File: config.mk
export PLATFORM = ihp-sg13g2
export DESIGN_NAME = mult_share_arbiter
export DESIGN_NICKNAME = d
export VERILOG_FILES = /design/src/rtl/mult_share_arbiter.sv
export SDC_FILE = /design/constraint.sdc
export NUM_CORES = 1
export LEC_CHECK = 0
export BUFFER_PORTS_ARGS = -buffer_cell sg13g2_buf_2
export CAP_MARGIN = 15
export CORE_MARGIN = 24
export CORE_UTILIZATION = 53
export CTS_CLUSTER_DIAMETER = 80
export DETAILED_ROUTE_END_ITERATION = 7
export GPL_ROUTABILITY_DRIVEN = 0
export GPL_TIMING_DRIVEN = 0
export HOLD_SLACK_MARGIN = 0.05
export PLACE_DENSITY = 0.82
export REMOVE_ABC_BUFFERS = 1
export SYNTH_ARGS = -nofsm -noshare
export SYNTH_HDL_FRONTEND = slang
export SYNTH_SLANG_ARGS = --single-unit
File: constraint.sdc
create_clock -name clk -period 1.2 [get_ports clk]
set_input_delay 0.18 -clock clk [delete_from_list [all_inputs] [get_ports clk]]
set_output_delay 0.18 -clock clk [all_outputs]
set_load 0.05 [all_outputs]
File: src/rtl/mult_share_arbiter.sv
// Round-robin arbiter that shares one sequential multiplier between NREQ clients.
// Latches the winner's operands, pulses start, waits for done with a timeout guard.
//
// state  | meaning
// IDLE   | no job; choose next requester round-robin from rr_ptr
// ISSUE  | one cycle: grant pulse and multiplier start
// WAIT   | count cycles until mul_done or timeout
// RESP   | one cycle: response pulse to the winner, advance rr_ptr
module mult_share_arbiter #(
    parameter int WIDTH   = 4,
    parameter int NREQ    = 3,
    parameter int TIMEOUT = 32
) (
    input  logic                  clk,
    input  logic                  rst,
    input  logic [NREQ-1:0]       req,
    input  logic [NREQ*WIDTH-1:0] md_in,
    input  logic [NREQ*WIDTH-1:0] mr_in,
    output logic [NREQ-1:0]       gnt,
    output logic [NREQ-1:0]       rsp_valid,
    output logic [2*WIDTH-1:0]    rsp_product,
    output logic                  rsp_err,
    output logic                  busy,
    output logic                  mul_start,
    output logic [WIDTH-1:0]      mul_md,
    output logic [WIDTH-1:0]      mul_mr,
    input  logic                  mul_done,
    input  logic [2*WIDTH-1:0]    mul_product
);

    localparam int IW = $clog2(NREQ);
    localparam int CW = $clog2(TIMEOUT + 1);

    typedef enum logic [1:0] {S_IDLE, S_ISSUE, S_WAIT, S_RESP} state_t;

    state_t          state, state_nxt;
    logic [IW-1:0]   rr_ptr, winner, pick;
    logic            found;
    logic [CW-1:0]   cnt;
    logic            err_flag;
    logic            timeout_hit;
    logic [WIDTH-1:0] md_arr [NREQ];
    logic [WIDTH-1:0] mr_arr [NREQ];

    for (genvar i = 0; i < NREQ; i++) begin : g_unpack
        assign md_arr[i] = md_in[i*WIDTH +: WIDTH];
        assign mr_arr[i] = mr_in[i*WIDTH +: WIDTH];
    end

    // First set request at or above rr_ptr, wrapping past NREQ-1 back to 0.
    always_comb begin
        logic [IW:0]   sum;
        logic [IW-1:0] cand;
        found = 1'b0;
        pick  = '0;
        sum   = '0;
        cand  = '0;
        for (int k = 0; k < NREQ; k++) begin
            sum = {1'b0, rr_ptr} + (IW+1)'(k);
            if (sum >= (IW+1)'(NREQ)) begin
                sum = sum - (IW+1)'(NREQ);
            end
            cand = sum[IW-1:0];
            if (!found && req[cand]) begin
                found = 1'b1;
                pick  = cand;
            end
        end
    end

    assign timeout_hit = (cnt == CW'(TIMEOUT - 1));

    always_ff @(posedge clk) begin
        if (!rst) begin
            state <= S_IDLE;
        end else begin
            state <= state_nxt;
        end
    end

    always_comb begin
        state_nxt = state;
        case (state)
            S_IDLE:  if (found) state_nxt = S_ISSUE;
            S_ISSUE: state_nxt = S_WAIT;
            S_WAIT:  if (mul_done || timeout_hit) state_nxt = S_RESP;
            S_RESP:  state_nxt = S_IDLE;
            default: state_nxt = S_IDLE;
        endcase
    end

    always_comb begin
        gnt       = '0;
        rsp_valid = '0;
        mul_start = 1'b0;
        rsp_err   = 1'b0;
        busy      = (state != S_IDLE);
        case (state)
            S_ISSUE: begin
                gnt[winner] = 1'b1;
                mul_start   = 1'b1;
            end
            S_RESP: begin
                rsp_valid[winner] = 1'b1;
                rsp_err           = err_flag;
            end
            default: ;
        endcase
    end

    always_ff @(posedge clk) begin
        if (!rst) begin
            rr_ptr      <= '0;
            winner      <= '0;
            cnt         <= '0;
            mul_md      <= '0;
            mul_mr      <= '0;
            rsp_product <= '0;
            err_flag    <= 1'b0;
        end else begin
            case (state)
                S_IDLE: begin
                    if (found) begin
                        winner <= pick;
                        mul_md <= md_arr[pick];
                        mul_mr <= mr_arr[pick];
                    end
                end
                S_ISSUE: cnt <= '0;
                S_WAIT: begin
                    cnt <= cnt + 1'b1;
                    // Done takes priority over a simultaneous timeout.
                    if (mul_done) begin
                        rsp_product <= mul_product;
                        err_flag    <= 1'b0;
                    end else if (timeout_hit) begin
                        rsp_product <= '0;
                        err_flag    <= 1'b1;
                    end
                end
                S_RESP: rr_ptr <= (winner == IW'(NREQ - 1)) ? '0 : winner + 1'b1;
                default: ;
            endcase
        end
    end

endmodule
[Yosys cells after proc, flatten, opt, wreduce, memory -nomap -nowiden]
Cells that the tools add are included.
Word-level totals
  output and inout bits: 25
  bits in registers: 29
  word-level logic and storage cells: 81
  input bits: 38
Cells by class
  add/sub/neg operators: 7
  magnitude comparators: 9
  reductions and logical operators: 13
  bitwise operators: 1
  eq/ne operators: 7
  multiplexer cells: 36
Operator list (number)
  2-bit two-way mux: 9
  4-bit binary-select mux with 2-bit select: 2
  4-bit two-way mux: 4
  8-bit two-way mux: 2
  2-bit by 3-bit < comparator with 1-bit output, second input constant: 4
  6-bit case mux with 2 select lines: 1
  1-bit two-way mux: 11
  2-bit case mux with 4 select lines: 1
  6-bit by 1-bit adder with 6-bit output, second input constant: 1
  1-bit binary-select mux with 2-bit select: 3
  2-bit == test, second input constant: 3
  6-bit by 5-bit == test with 1-bit output, second input constant: 1
  3-bit by 2-bit >= comparator with 1-bit output, second input constant: 2
  3-bit two-way mux: 2
  2-bit AND reduction: 3
  2-bit nonzero test: 3
  2-bit subtractor, second input constant: 3
  2-bit inequality test, second input constant: 2
  2-bit by 1-bit adder with 3-bit output, second input constant: 1
  2-bit by 2-bit adder with 3-bit output, second input constant: 1
  3-bit >= comparator, second input constant: 1
  1-bit logical AND: 3
  2-bit inverter with 3-bit output: 1
  2-bit by 1-bit adder with 2-bit output, second input constant: 1
  other kinds (7): 8

[Logic depth before layout (Yosys ltp)]
  word-level depth: 15
  mapped depth: 6
  mapped depth without buffers: 4

[Worst setup path before layout]
No wires, ideal clock.
  path type: reg-to-reg
  start point: reg state[1]
  end point: reg rr_ptr[0]
  path buffers: 1
  library setup time: 0.126 ns
  clock period less this slack: 1.261 ns
  cell stages (with the launch flop): 6
  data required time: 1.074 ns
  arrival: 1.135 ns
  path slack: -0.061 ns
  cell sequence: dfrbpq_1 buf_2 nand2_1 nor3_1 a21oi_1 nor2_1
Between the ends
  cells in the longest elaborated chain, start to end: 1
Ends and longest elaborated chain
  from (decl): RTL line 36  | state_t state, state_nxt;
  from (signal assigned): RTL line 77  | state <= state_nxt;
  2-bit == test: RTL line 121  | case (state)
  to (signal assigned): RTL line 141  | S_RESP: rr_ptr <= (winner == IW'(NREQ - 1)) ? '0 : winner + 1'b1;
  to (decl): RTL line 37  | logic [IW-1:0] rr_ptr, winner, pick;
Every way passes these cells.
A chain may end at the register's enable or synchronous reset.

[Worst setup path in the final report]
  start point: reg state[1]
  end point: out mul_start
Between the ends
  cells in the longest elaborated chain, start to end: 2
Ends and longest elaborated chain
  2-bit by 1-bit == test with 1-bit output: RTL line 98  | case (state)
  1-bit two-way mux: RTL line 98
  to (decl): RTL line 24  | output logic mul_start,
Every way passes these cells.

==> run summary <==
Clock Latency Late Sink: 0.22 ns
Pin count of the biggest net entering global routing: 9
Row cnt: 20
Outcome: finished, final reports clean
DRC violations left: 0
Post-Route WL: 8340 µm
Maximum VDD drop: 5.01 mV
Critical path class: flop to primary output
RSZ-0062 raised after global routing: yes
CP Cell Sequence: buf_2 > nand2b_2 > buf_1 > inv_1 > buf_4
Initial Util: 0.566
Crit-path leading delay family: buffers and inverters
IO Count: 63
Final Hold Viols: 0
Global route overflow: 0
Crit path launch type: flop
Clk_skew: 0.00555 ns
Hold EP: err_flag
Clock Path Buffers: 2
Final net count: 396
Syn_area_per_cell: 13.9 µm²
DR pass1 iterations: 4
Pleak: 115 nW
Synthesized area: 0.00343 mm²
Clk pin slew, worst setup/hold paths: 0.04 ns
Vias in the first global route: 2,026
First-pass GRT wire length: 13,000 µm
Initial antenna violation count: 0
Reg2reg setup slack: 0.09 ns
Die ar.: 0.0165 mm²
Die Height: 128 µm
Slowest cell delay on critical path: 0.22 ns
Post-synthesis sequential area ratio: 0.414
R2R Path End: winner[0]
HPWL reported at the end of detailed placement: 6600 µm
Worst Hold Class: input port to flop
Avg Vias per Cell: 5.74
Number of H-tree levels: 3
Share of layout cells above drive strength 1: 0.259
Cells after Synth: 247
Antenna Violating Nets Remaining: 0
ANT cells: 0
Max-fanout violation count: 0
CTS Buf Count: 9
Yosys cell types: 28
Wire per inst: 23.2 µm
P&R area growth vs syn: 31.2%
Required @ worst endpoint: 1.02 ns
Placement Setup Slack: -0.271 ns
CTS tree: built
Worst hold start: mul_done
Clock root cell: buf_4
GRT Resource Usage Total: 0.0711
Yosys synthesis warning count: 1
Hold depth: 2
Most common flop cell mapped by yosys: dfrbpq_1
Period minus WS final: 1.13 ns
Crit path buf inv count: 4
Slew of the pin with the lowest slew margin: 0.303 ns
Final setup violation count: 0
Power Dens Cells: 528 mW/mm²
IO buf count: 62
Number of DRC markers in iteration 0: 120
R2R Path Start: state[1]
Slack of the critical path: 0.0704 ns
Worst-path maximum fanout: 8
Fmax: 0.885 GHz
Hold Slack: 0.129 ns
R2r worst-path depth: 6
Max stage delay cell, worst path: dfrbpq_2
Relative slew slack: 0.879
CP Data Arrival Time: 0.95 ns
Tap cells: 0
Setup TNS: 0 ns
Routed vias: 2,059
Worst Setup End Kind: primary output
Fin crit share: 0.941
Synthesized flop and latch total: 29
Final Max Tran Viols: 0
Die width: 128 µm
Core Footprint: 0.00606 mm²
CTS Sinks: 29
Maxcap violations: 0
## how the worst max path moves through the flow
stage	start	to	slack (ns)	cells past startpoint
2_1_floorplan	state[1]	rr_ptr[0]	-0.18	4
3_3_place_gp	rst	mul_mr[1]	-0.06	5
3_5_place_dp	req[1]	winner[0]	-0.27	8
4_1_cts	state[1]	gnt[0]	-0.01	4
5_1_grt	state[1]	gnt[2]	-0.02	4
6_report	state[1]	mul_start	0.07	5
## cell usage in the layout (no fill, tap or decap), drive strengths merged
cell type,count
buf,98
a21oi,38
o21ai,31
tiehi,29
dfrbpq,29
nand2,18
nor2,17
a22oi,16
nand3,14
and2,13
inv,13
nand3b,10
nand2b,9
nor3,8
nor2b,4
or2,3
mux2,2
nand4,2
and4,2
a21o,1
a221oi,1
or3,1
## per-stage QoR
step	cells	utilization	instance area, µm²	power [mW]
6_report	359	0.743	4510	2.38
5_1_grt	359	0.743	4510	2.47
4_1_cts	355	0.726	4400	2.36
3_5_place_dp	342	0.693	4200	1.83
3_3_place_gp	320	0.667	4040	1.80
2_1_floorplan	258	-	3480	1.67
## final cells by class
class                      count  area [µm²]
fill                         318        1550
tie                           29         210
clock buffer                   9         131
timing repair buffer          89         829
multi-input combinational    190        1840
clock inverter                 3        16.3
sequential                    29        1420
inverter                      10        56.2
## power by group
group / switching (mW) / internal [mW]
Clock: 0.249 / 0.281
Sequential: 0.0272 / 1.38
Combinational: 0.278 / 0.164
## synth_stat cells (all sizes together), types with 2 or more instances
master  count  area (µm²)
o21ai      31         281
buf        17         156
nor2b       4        36.3
and4        2        29.0
nor2       17         123
inv        10        56.2
mux2        2        36.3
a21oi      38         356
and2       13         118
nand3b     10         127
nor3        8        79.8
nand4       2        21.8
nand2      18         131
nand2b      9        81.6
nand3      14         127
or2         3        30.8
a22oi      16         174
dfrbpq     29        1420
## logic make-up (layout without fill, tap and decap cells)
logic type,count (synthesis),after routing,synth area share
AND/OR/NAND/NOR,101,101,0.267
AO/OA/AOI/OAI,87,87,0.244
flip-flops,29,29,0.414
buffers and inverters,27,111,0.0619
multiplexers,2,2,0.0106
other,1,29,0.00211
## what timing repair did
item | in CTS | in global routing
endpoints found under the hold margin | 0 | 0
hold buffers | 0 | 0
pin swaps | 0 | 1
endpoints found under the setup margin | 20 | 18
gates resized for setup | 11 | 13
setup buffers | 2 | 4
## sequential cells by signal (all words and copies together), names as in the netlist
signal and count:
cnt 6, err_flag 1, mul_md 4, mul_mr 4, rr_ptr 2, rsp_product 8, state 2, winner 2
## layer usage
metal,share of wire,vias up,global-route usage,wire length (µm)
Metal3,0.43,61,0.109,3560
Metal2,0.53,910,0.185,4450
Metal5,0,-,0,0
Metal4,0.039,0,0,327
Metal1,-,1088,-,-
No activity file was read; power rests on OpenSTA's default activity.
